--- config.mk ---
export PLATFORM = ihp-sg13g2
export DESIGN_NAME = rr_arbiter_n_flat
export DESIGN_NICKNAME = d
export VERILOG_FILES = /design/src/rtl/rr_arbiter_n_pkg.sv /design/src/rtl/rr_arbiter_n_if.sv /design/src/rtl/rr_arbiter_n_pick.sv /design/src/rtl/rr_arbiter_n.sv /design/src/flat_wrapper.sv
export SDC_FILE = /design/constraint.sdc
export NUM_CORES = 1
export LEC_CHECK = 0
export ABC_AREA = 1
export BUFFER_PORTS_ARGS = -buffer_cell sg13g2_buf_4
export CAP_MARGIN = 20
export CORE_AREA = 20 20 83 86
export DETAILED_ROUTE_END_ITERATION = 6
export DIE_AREA = 0 0 103 106
export PLACE_DENSITY = 0.55
export SETUP_SLACK_MARGIN = 0.15
export SKIP_CTS_REPAIR_TIMING = 1
export SYNTH_ARGS = -nofsm -noshare
export SYNTH_HDL_FRONTEND = slang
export SYNTH_SLANG_ARGS = --single-unit
--- constraint.sdc ---
create_clock -name clk -period 1.65 [get_ports clk]
set_clock_uncertainty 0.15 [all_clocks]
set_input_delay 0.0825 -clock clk [delete_from_list [all_inputs] [get_ports clk]]
set_output_delay 0.0825 -clock clk [all_outputs]
set_load 0.005 [all_outputs]
--- src/rtl/rr_arbiter_n_pkg.sv ---
// Shared constants and helpers for the N-port round-robin arbiter.
package rr_arb_pkg;

  localparam int RR_MAX_PORTS       = 16;
  localparam int RR_CNT_W           = 4;
  localparam int RR_DEFAULT_QUANTUM = 4;

  // Select width for n ports, never narrower than one bit.
  function automatic int sel_w(input int n);
    return (n <= 2) ? 1 : $clog2(n);
  endfunction

endpackage

--- src/rtl/rr_arbiter_n_if.sv ---
// Arbiter <-> FIFO bank bundle: requests/backpressure in, pop strobes and mux select out.
interface rr_arbiter_n_if #(parameter int N_PORTS = 4);
  import rr_arb_pkg::*;

  localparam int SEL_W = sel_w(N_PORTS);

  logic [N_PORTS-1:0] request;
  logic               pause;
  logic [N_PORTS-1:0] pop;
  logic [SEL_W-1:0]   port_sel;
  logic               grant_valid;
  logic               idle;

  modport master (
    input  request, pause,
    output pop, port_sel, grant_valid, idle
  );

  modport slave (
    output request, pause,
    input  pop, port_sel, grant_valid, idle
  );

endinterface

--- src/rtl/rr_arbiter_n_pick.sv ---
// Combinational rotating-priority encoder: first set request bit at or after i_start, with wrap.
module rr_pick
  import rr_arb_pkg::*;
#(
  parameter  int N_PORTS = 4,
  localparam int SEL_W   = sel_w(N_PORTS)
) (
  input  logic [N_PORTS-1:0] i_request,
  input  logic [SEL_W-1:0]   i_start,
  output logic [SEL_W-1:0]   o_winner,
  output logic               o_hit
);

  logic [2*N_PORTS-1:0] w_dbl;
  logic [N_PORTS-1:0]   w_rot;
  logic [SEL_W-1:0]     w_off;
  logic [SEL_W:0]       w_sum;

  // Rotate so bit 0 is the start port; the lowest set bit is then the winner's offset.
  assign w_dbl = {i_request, i_request};
  assign w_rot = N_PORTS'(w_dbl >> i_start);

  always_comb begin
    w_off = '0;
    for (int i = N_PORTS - 1; i >= 0; i--) begin
      if (w_rot[i]) w_off = SEL_W'(i);
    end
  end

  assign w_sum    = {1'b0, i_start} + {1'b0, w_off};
  assign o_winner = (w_sum >= (SEL_W+1)'(N_PORTS)) ? SEL_W'(w_sum - (SEL_W+1)'(N_PORTS))
                                                   : w_sum[SEL_W-1:0];
  assign o_hit    = |i_request;

endmodule

--- src/rtl/rr_arbiter_n.sv ---
// N-port round-robin arbiter with registered one-hot pop, mux select and pause backpressure.
// Define RR_BURST_EN to let a winner hold the path for up to QUANTUM consecutive pops.
module rr_arbiter_n
  import rr_arb_pkg::*;
#(
  parameter  int N_PORTS = 4,
  parameter  int QUANTUM = RR_DEFAULT_QUANTUM,
  localparam int SEL_W   = sel_w(N_PORTS)
) (
  input logic             clk,
  input logic             reset_L,
  rr_arbiter_n_if.master  bus
);

  if (N_PORTS < 2 || N_PORTS > RR_MAX_PORTS || QUANTUM < 1 || QUANTUM > (1 << RR_CNT_W) - 1)
  begin : g_bad_cfg
    $error("rr_arbiter_n: N_PORTS or QUANTUM out of range");
  end

  logic [N_PORTS-1:0] r_pop,  w_pop_next;
  logic [SEL_W-1:0]   r_sel,  w_sel_next;
  logic               r_gv,   w_gv_next;
  logic               r_idle;
  logic [SEL_W-1:0]   r_ptr,  w_ptr_next;
  logic [SEL_W-1:0]   w_start;
  logic [SEL_W-1:0]   w_win;
  logic               w_hit;

`ifdef RR_BURST_EN
  logic [RR_CNT_W-1:0] r_burst_cnt, w_cnt_next;
  logic                r_hold,      w_hold_next;
`endif

  // Scan begins one past the last winner so the previous holder ranks last.
  assign w_start = (r_ptr == SEL_W'(N_PORTS - 1)) ? '0 : r_ptr + 1'b1;

  rr_pick #(.N_PORTS(N_PORTS)) u_pick (
    .i_request (bus.request),
    .i_start   (w_start),
    .o_winner  (w_win),
    .o_hit     (w_hit)
  );

  always_comb begin
    w_pop_next = '0;
    w_gv_next  = 1'b0;
    w_sel_next = r_sel;
    w_ptr_next = r_ptr;
`ifdef RR_BURST_EN
    w_cnt_next  = r_burst_cnt;
    w_hold_next = r_hold;
    if (!bus.pause) begin
      if (r_hold && bus.request[r_ptr] && r_burst_cnt < RR_CNT_W'(QUANTUM - 1)) begin
        w_pop_next = N_PORTS'(1) << r_ptr;
        w_gv_next  = 1'b1;
        w_sel_next = r_ptr;
        w_cnt_next = r_burst_cnt + 1'b1;
      end else if (w_hit) begin
        w_pop_next  = N_PORTS'(1) << w_win;
        w_gv_next   = 1'b1;
        w_sel_next  = w_win;
        w_ptr_next  = w_win;
        w_cnt_next  = '0;
        w_hold_next = 1'b1;
      end else begin
        w_cnt_next  = '0;
        w_hold_next = 1'b0;
      end
    end
`else
    if (!bus.pause && w_hit) begin
      w_pop_next = N_PORTS'(1) << w_win;
      w_gv_next  = 1'b1;
      w_sel_next = w_win;
      w_ptr_next = w_win;
    end
`endif
  end

  always_ff @(posedge clk) begin
    if (reset_L) begin
      r_pop       <= '0;
      r_gv        <= 1'b0;
      r_sel       <= '0;
      r_idle      <= 1'b1;
      r_ptr       <= SEL_W'(N_PORTS - 1);
`ifdef RR_BURST_EN
      r_burst_cnt <= '0;
      r_hold      <= 1'b0;
`endif
    end else begin
      r_pop       <= w_pop_next;
      r_gv        <= w_gv_next;
      r_sel       <= w_sel_next;
      r_idle      <= ~|bus.request;
      r_ptr       <= w_ptr_next;
`ifdef RR_BURST_EN
      r_burst_cnt <= w_cnt_next;
      r_hold      <= w_hold_next;
`endif
    end
  end

  assign bus.pop         = r_pop;
  assign bus.port_sel    = r_sel;
  assign bus.grant_valid = r_gv;
  assign bus.idle        = r_idle;

endmodule

--- src/flat_wrapper.sv ---
// flat-port wrapper written by rule: the top's interface ports become plain ports
module rr_arbiter_n_flat import rr_arb_pkg::*;
#(
  parameter  int N_PORTS = 4,
  parameter  int QUANTUM = RR_DEFAULT_QUANTUM,
  localparam int SEL_W   = sel_w(N_PORTS)
)
  (clk, reset_L, bus_request, bus_pause, bus_pop, bus_port_sel, bus_grant_valid, bus_idle);
  rr_arbiter_n_if #(.N_PORTS(N_PORTS)) bus_i ();
  input logic clk;
  input logic reset_L;
  input wire logic [$bits(bus_i.request)-1:0] bus_request;
  input wire logic [$bits(bus_i.pause)-1:0] bus_pause;
  output wire logic [$bits(bus_i.pop)-1:0] bus_pop;
  output wire logic [$bits(bus_i.port_sel)-1:0] bus_port_sel;
  output wire logic [$bits(bus_i.grant_valid)-1:0] bus_grant_valid;
  output wire logic [$bits(bus_i.idle)-1:0] bus_idle;
  assign bus_i.request = bus_request;
  assign bus_i.pause = bus_pause;
  assign bus_pop = bus_i.pop;
  assign bus_port_sel = bus_i.port_sel;
  assign bus_grant_valid = bus_i.grant_valid;
  assign bus_idle = bus_i.idle;
  rr_arbiter_n #(.N_PORTS(N_PORTS), .QUANTUM(QUANTUM)) u_core (.clk(clk), .reset_L(reset_L), .bus(bus_i));
endmodule
==> flow_summary.toml, run 1 <==
[cts]
cts_buffer_depth = 2
htreeDepth = 1
cts.sinks = 10
clk_pin_slew_ps = 60
cts_root_buf = "buf_2"
cts_tree = "built"
clk_latency_ps = 160
cts_inserted_buffers = 3

[setup_path]
critPathCaptureType = "register"
crit_buf_inv = 2
startpoint_type = "register"
worst_ep_arrival_time_ps = 1240
cp_max_fo = 7
reg2reg_setup_slack_ps = 290
crit_end = "u_core.bus.pop[3]$_SDFF_PP0_"
r2r-start = "u_core.r_ptr[0]$_SDFFE_PP1P_"
path_depth = 13
slowest_stage = "dfrbpq_2"
r2r_end = "u_core.bus.pop[3]$_SDFF_PP0_"
cpMostUsedCell = "nand2_1"
crit_start = "u_core.r_ptr[0]$_SDFFE_PP1P_"
reg2reg_depth = 13
path_class = "register to register"
max_stage_delay_ps = 240
critical_path_required_ps = 1530
path_cells = "buf_4 -> nand2_1 -> nand2_1 -> inv_1 -> nand2_1 -> nand2_2 -> nand2_2 -> nand2_2 -> nand2_1 -> nand2_2 -> nand2_1 -> nand3_1 -> nor2b_1"
crit_family = "simple AND/OR/NAND/NOR gates"

[global_routing]
grt_pass1_wl_mm = 3.63
grt_antenna_before_repair = 0
first_global_vias = 637
grt_max_degree = 9
overflow = 0
track_usage_pct = 3.01

[timing]
fin_setup_tns_ps = 0
timing.hold.ws_ps = 10.8
timing.final.crit_share_pct = 82.5
worst_pin_slew_ps = 227
fin_crit_ps = 1360
setup_viol = 0
drv_slew = 0
drv_fanout = 0
hold_violations = 0
rsz0062_at_grt = "no"
slew_headroom_pct = 91.0
fmax_mhz = 735

[floorplan]
initial_core_util_pct = 34.2
n_tap_cell = 0
die_area_mm2 = 0.0109
rows = 16
die_y_um = 106
core-area_mm2 = 0.00377
dieWidth_um = 103
io-pin-count = 15

[finish]
most-common-layout-cells = "42 x nand2_1, 15 x buf_4, 14 x nand2_2"
seq_area_um2 = 494
multi_input_area_um2 = 677
antenna_cells = 0
drive_above_1_share_pct = 28.8
nNetsFinal = 141
layout_commonest_cell = "nand2_1"
final_cells = 132
fin_area_mm2 = 0.00160
nFillCells = 251
areaGrowthSynthToFinish_pct = 23.8

[power]
power_leakage_nw = 142
pwr-share-comb_pct = 37.1
pwr-share-seq_pct = 51.5
swShare_pct = 29.6
p_switching_mw = 0.219
power.internal_mw = 0.520
ir_drop_mv = 4.55
clockPowerShare_pct = 11.4
p_per_area_mw_per_mm2 = 463

[outcome]
status = "finished, final reports clean"

[placed_design]
place_inst = 126
finalWeightedCongestion = 0.497
dp_hpwl_mm = 1.79
postPlaceCellArea_mm2 = 0.00152
portBuffers = 14

[synth]
seq_area_frac_synth_pct = 38.0
synth_area_leaders = "dfrbpq_1 38%, nand2_1 24%, nand2_2 11%"
ys_types = 18
avgSynthCellArea_um2 = 12.5
postSynthCellCount = 103
yosysWarnings = 1
synth-seq-cells = 10
yosys.area.top_type = "dfrbpq_1"
syn_area_mm2 = 0.00129
yosysTopAreaCellShare_pct = 38.0

[routing]
routed-via-count = 653
drc = 0
initialDrtViolationCount = 34
dr.pass1.iters = 4
antenna_left = 0
wl_mm = 2.12
via_per_inst = 4.95
routedWlPerCell_um = 16.1

[hold_path]
hold_class = "primary input to register"

[flow_run]
maxCapViolCount = 0
## routing by layer
metal | up-vias | GRT usage [%] | wire [um]
Metal4 | 0 | 0 | 48
Metal2 | 272 | 8.23 | 1200
Metal5 | - | 0 | 0
Metal1 | 371 | - | -
Metal3 | 10 | 4.38 | 874
## through the flow
stage / total power, mW / worst slack (ps) / utilization (%)
4_1_cts: 0.734 / 172 / 41.0
3_3_place_gp: 0.647 / 243 / 40.3
6_report: 0.739 / 289 / 42.3
2_1_floorplan: 0.588 / 358 / -
3_5_place_dp: 0.651 / 202 / 40.3
5_1_grt: 0.791 / 138 / 42.3
## logic make-up (layout without fill, tap and decap cells)
family | Yosys count | after routing | synth area share [%]
flops | 10 | 10 | 38.0
compound gates | 4 | 4 | 3.23
other cells | 1 | 10 | 0.563
xor+xnor | 2 | 2 | 2.25
simple gates | 72 | 72 | 46.7
buf+inv | 14 | 34 | 9.28
## state kept, by name (all words and copies together), names as in the netlist
name,count
u_core.bus.grant_valid,1
u_core.bus.pop,4
u_core.bus.port_sel,2
u_core.bus.idle,1
u_core.r_ptr,2
## worst min path at each step
stage | startpoint | slack, ps | depth (start not counted) | to
after global placement | reset_L | 80 | 2 | u_core.bus.port_sel[0]$_SDFFE_PP0P_
after global routing | bus_pause | 1 | 4 | u_core.r_ptr[0]$_SDFFE_PP1P_
after detailed placement | reset_L | 80 | 2 | u_core.bus.port_sel[0]$_SDFFE_PP0P_
final | bus_request[1] | 10 | 3 | u_core.bus.idle$_SDFF_PP1_
after floorplan | reset_L | -20 | 1 | u_core.bus.port_sel[0]$_SDFFE_PP0P_
after CTS | reset_L | -100 | 2 | u_core.bus.port_sel[0]$_SDFFE_PP0P_
## power by group through the flow
stage / Sequential [mW] / Combinational [mW] / Clock, mW
after global placement: 0.383 / 0.265 / 0
final: 0.380 / 0.274 / 0.0842
after CTS: 0.379 / 0.268 / 0.0875
after detailed placement: 0.384 / 0.267 / 0
after floorplan: 0.382 / 0.206 / 0
after global routing: 0.382 / 0.311 / 0.0983
## cells in the mapped netlist
| cell type | n |
|---|---|
| a21oi_1 | 3 |
| a21oi_2 | 1 |
| buf_16 | 1 |
| dfrbpq_1 | 10 |
| inv_1 | 11 |
| inv_2 | 2 |
| nand2_1 | 43 |
| nand2_2 | 13 |
| nand2b_1 | 1 |
| nand3_1 | 7 |
| nand4_1 | 2 |
| nor2_1 | 2 |
| nor2_2 | 1 |
| nor2b_1 | 2 |
| nor4_1 | 1 |
| tiehi | 1 |
| xnor2_1 | 1 |
| xor2_1 | 1 |
## layout make-up
| type | instances | share of cell area (%) |
|---|---|---|
| multi-input cells | 78 | 42.4 |
| flip-flops and latches | 10 | 30.9 |
| repair buffers | 18 | 15.6 |
| inverters | 13 | 4.89 |
| tie cells | 10 | 4.55 |
| clock buffers | 3 | 1.70 |
## worst reg2reg max path: stages, from the launching register on
cell and delay [ps]:
dfrbpq_2 240, buf_4 130, nand2_1 50, nand2_1 50, inv_1 30, nand2_1 40, nand2_2 70, nand2_2 60
nand2_2 60, nand2_1 50, nand2_2 60, nand2_1 50, nand3_1 110, nor2b_1 70
(Power assumes the default switching activity.)
==> run 2, diff against run 1 <==
clock period = 1.35 ns   (was 1.65 ns; I/O delays follow)
==> run 2 against run 1 <==
The run now ends with hold timing unresolved. Die area is the same. Combinational power increased by 36%. Worst hold slack worse by 13 ps. Sequential power is 21% higher. Worst setup slack got worse by 260 ps. Fmax up 2.8%. Routed wire length is 1.8% higher. Largest cell class unchanged.
==> flow_summary.toml, run 2 (synthesis results as in run 1) <==
[finish]
largest_reg_flops = 4
nNetsFinal = 145
drive_above_1_share_pct = 31.4
layout_commonest_cell = "nand2_1"
areaGrowthSynthToFinish_pct = 28.6
most-common-layout-cells = "38 x nand2_1, 18 x nand2_2, 14 x buf_4"
final_cells = 137
fin_area_mm2 = 0.00166
antenna_cells = 0

[timing]
slew_headroom_pct = 90.2
worst_pin_slew_ps = 246
timing.final.crit_share_pct = 98.0
fmax_mhz = 756
fin_crit_ps = 1320
drv_slew = 0
setup_viol = 0
timing.hold.ws_ps = -1.98
setup_ws_ps = 26.9
rsz0062_at_grt = "yes"
hold_violations = 2
drv_fanout = 0

[global_routing]
grt_pass1_wl_mm = 3.79
grt_antenna_before_repair = 0
grt_max_degree = 9
track_usage_pct = 3.10
overflow = 0
first_global_vias = 687

[routing]
routed-via-count = 658
routedWlPerCell_um = 15.8
dr.pass1.iters = 4
antenna_left = 0
wl_mm = 2.16
initialDrtViolationCount = 16
drc = 0
via_per_inst = 4.80

[setup_path]
path_class = "register to register"
reg2reg_depth = 9
startpoint_type = "register"
cp_max_fo = 6
worst_ep_arrival_time_ps = 1220
reg2reg_setup_slack_ps = 30
critPathCaptureType = "register"
critical_path_required_ps = 1250

[outcome]
status = "finished with violations"
failed_checks = "hold timing"

[cts]
cts_buffer_depth = 2
cts.sinks = 10
cts_tree = "built"
clk_latency_ps = 160
cts_root_buf = "buf_2"
clk_pin_slew_ps = 60
htreeDepth = 1
cts_inserted_buffers = 3

[power]
swShare_pct = 30.1
ir_drop_mv = 13.2
clockPowerShare_pct = 12.2
p_per_area_mw_per_mm2 = 572
p_switching_mw = 0.286
pwr-share-comb_pct = 39.3
pwr-share-seq_pct = 48.6
power.internal_mw = 0.663
power_leakage_nw = 140

[floorplan]
core-area_mm2 = 0.00377
dieWidth_um = 103
rows = 16
die_area_mm2 = 0.0109
initial_core_util_pct = 34.2
die_y_um = 106
n_tap_cell = 0
io-pin-count = 15

[placed_design]
postPlaceCellArea_mm2 = 0.00156
dp_hpwl_mm = 1.85
finalWeightedCongestion = 0.489
place_inst = 128
pre_cts_ws_ps = 19.1
portBuffers = 14

[flow_run]
maxCapViolCount = 0

[hold_path]
whs_path_depth = 3
hold_class = "primary input to register"
==> run 2: changes by cell type in the layout (fill, tap and decap cells not counted), sizes merged <==
| cell | change |
|---|---|
| buf | +5 |
==> run 2: worst max-delay path, cell delays in order (launching register included) <==
cell      delay, ps
dfrbpq_2        250
xor2_1          220
nand2_1         120
nand2_2          50
nand2_2          50
nand2_2          40
nand3_1         120
nand2_2          80
nand2_2          70
a21oi_2          60
==> run 2: per-stage QoR <==
step                      power [mW]  setup TNS [ps]  util [%]
after floorplan                0.724               0         -
after global placement         0.810               0      41.3
after detailed placement       0.820               0      41.3
after CTS                      0.935           -8.83      42.3
after global routing            1.01            -465      43.9
final                          0.949               0      43.9
==> run 2: path summary, 6_finish.rpt <==
check,startpoint,endpoint
hold reg to reg,u_core.bus.port_sel[1]$_SDFFE_PP0P_,u_core.bus.port_sel[1]$_SDFFE_PP0P_
setup reg to reg,u_core.r_ptr[0]$_SDFFE_PP1P_,u_core.bus.port_sel[0]$_SDFFE_PP0P_
hold / removal,bus_request[1],u_core.bus.idle$_SDFF_PP1_
setup / recovery,u_core.r_ptr[0]$_SDFFE_PP1P_,u_core.bus.port_sel[0]$_SDFFE_PP0P_
==> run 2: layout make-up <==
class / instances / area, um^2
clock buffers: 4 / 34.5
inverters: 13 / 78.0
repair buffers: 22 / 290
tie cells: 10 / 72.6
flip-flops and latches: 10 / 492
multi-input cells: 78 / 691
fillers: 246 / 2120
==> run 2: metal layers <==
metal / wire length [um] / up-vias / track usage, %
Metal1: - / 378 / -
Metal2: 1210 / 272 / 8.23
Metal3: 925 / 8 / 4.71
Metal4: 20 / 0 / 0
Metal5: 0 / - / 0
==> run 2: power groups by stage <==
stage	Combinational [mW]	Sequential [mW]	Clock [mW]
detailed placement	0.351	0.468	0
CTS	0.352	0.461	0.122
floorplan	0.256	0.468	0
global placement	0.342	0.468	0
global route	0.421	0.463	0.129
finish	0.373	0.461	0.115
==> run 3, diff against run 2 <==
PLACE_DENSITY = 0.51   (was 0.55)
==> run 3 against run 2 <==
The run ends with setup timing unresolved. Via count is 3.8% higher. Routed wire length is 1.1% higher. Critical path depth is 3 higher. Sequential power hardly changed. Worst setup slack worse by 27 ps. Die area stayed put. Flip-flop and latch count stayed put. Power is 0.22% higher. Non-clock buffer count is 2 higher. Largest cell class unchanged. First-iteration DRC count is 44% higher. Cell area is 2.3% higher.
==> flow_summary.toml, run 3 (synthesis results as in run 1) <==
[finish]
antenna_cells = 0
areaGrowthSynthToFinish_pct = 31.5
final_cells = 139
layout_commonest_cell = "nand2_1"
most-common-layout-cells = "38 x nand2_1, 18 x nand2_2, 14 x buf_4"
nNetsFinal = 147
drive_above_1_share_pct = 29.5
largest_reg_flops = 4

[placed_design]
pre_cts_ws_ps = 19.1
portBuffers = 14
finalWeightedCongestion = 0.489
dp_hpwl_mm = 1.72
place_inst = 128

[global_routing]
use_metal2_pct = 7.86
grt_max_degree = 9
first_global_vias = 676
grt_antenna_before_repair = 0
overflow = 0
track_usage_pct = 3.01
grt-busiest-layer = "Metal2"
metal4_usage_pct = 0
metal3_usage_pct = 4.64
grt_pass1_wl_mm = 3.62

[setup_path]
cpMostUsedCell = "nand2_2"
reg2reg_setup_slack_ps = -0.3
crit_end = "u_core.bus.pop[3]$_SDFF_PP0_"
cp_max_fo = 7
slowest_stage = "dfrbpq_2"
crit_start = "u_core.r_ptr[0]$_SDFFE_PP1P_"
critPathCaptureType = "register"
path_cells = "buf_8 -> nand2_1 -> nand2_2 -> nand2_1 -> nand2_2 -> nor2_2 -> nand2_2 -> nand2_2 -> nand2_2 -> nand2_2 -> nand3_1 -> nor2b_1"
max_stage_delay_ps = 240
path_class = "register to register"
r2r-start = "u_core.r_ptr[0]$_SDFFE_PP1P_"
reg2reg_depth = 12
r2r_end = "u_core.bus.pop[3]$_SDFF_PP0_"
startpoint_type = "register"
worst_ep_arrival_time_ps = 1240
critical_path_required_ps = 1240

[timing]
setup_ws_ps = -0.278
fmax_mhz = 741
drv_slew = 0
worst_pin_slew_ps = 207
hold_violations = 0
rsz0062_at_grt = "yes"
slew_headroom_pct = 91.8
timing.final.crit_share_pct = 100
fin_crit_ps = 1350
drv_fanout = 0
setup_viol = 1
fin_setup_tns_ps = -0.278

[floorplan]
initial_core_util_pct = 34.2
die_area_mm2 = 0.0109
die_y_um = 106
n_tap_cell = 0
core-area_mm2 = 0.00377
dieWidth_um = 103
io-pin-count = 15
rows = 16

[power]
ir_drop_mv = 5.41
power_leakage_nw = 135
p_per_area_mw_per_mm2 = 561

[cts]
cts.sinks = 10
cts_tree = "built"
cts_buffer_depth = 2
htreeDepth = 1
clk_pin_slew_ps = 60
cts_root_buf = "buf_2"
clk_latency_ps = 160
cts_inserted_buffers = 3

[outcome]
status = "finished with violations"
failed_checks = "setup timing"

[routing]
routed-via-count = 683
drc = 0
routedWlPerCell_um = 15.7
wl_mm = 2.18
initialDrtViolationCount = 23
via_per_inst = 4.91
antenna_left = 0
dr.pass1.iters = 4

[hold_path]
hold_class = "primary input to register"
hp-start = "bus_pause"

[flow_run]
maxCapViolCount = 0
-- run 3: final cells by class --
type	instances	area, um^2
sequential	10	492
inverter	13	78.0
timing repair buffer	24	328
multi-input combinational	78	691
fill	256	2080
clock buffer	4	34.5
tie	10	72.6
-- run 3: critical path, delay by kind of cell (launching register included) --
family,cells,cell delay [ps]
buffers and inverters,1,100
DFF,1,240
and+or+nand+nor,11,730
-- run 3: worst min-delay path by stage --
stage | to | slack [ps] | depth (start not counted)
after floorplan | u_core.bus.port_sel[0]$_SDFFE_PP0P_ | -30 | 1
after global placement | u_core.bus.port_sel[0]$_SDFFE_PP0P_ | 60 | 2
after detailed placement | u_core.bus.port_sel[0]$_SDFFE_PP0P_ | 60 | 2
after CTS | u_core.bus.port_sel[0]$_SDFFE_PP0P_ | -110 | 2
after global routing | u_core.bus.grant_valid$_SDFF_PP0_ | 140 | 4
final | u_core.bus.grant_valid$_SDFF_PP0_ | 110 | 4
-- run 3: routing by layer --
metal / routed length, um / vias up
Metal5: 0 / -
Metal4: 47 / 0
Metal3: 882 / 18
Metal2: 1250 / 282
Metal1: - / 383
-- run 3: power breakdown --
group	switching, mW	total (mW)	internal [mW]
Sequential	0.0164	0.462	0.446
Combinational	0.209	0.374	0.166
Clock	0.0622	0.115	0.0525
Total	0.287	0.951	0.664
-- run 3: metrics by stage --
| step | utilization [%] | power [mW] | hold WS, ps | cell area [um^2] |
|---|---|---|---|---|
| floorplan | - | 0.724 | -32.6 | 1360 |
| global placement | 41.3 | 0.813 | 64.9 | 1560 |
| detailed placement | 41.3 | 0.814 | 63.3 | 1560 |
| CTS | 42.3 | 0.928 | -115 | 1590 |
| global route | 45.0 | 1.01 | 139 | 1700 |
| finish | 45.0 | 0.951 | 109 | 1700 |
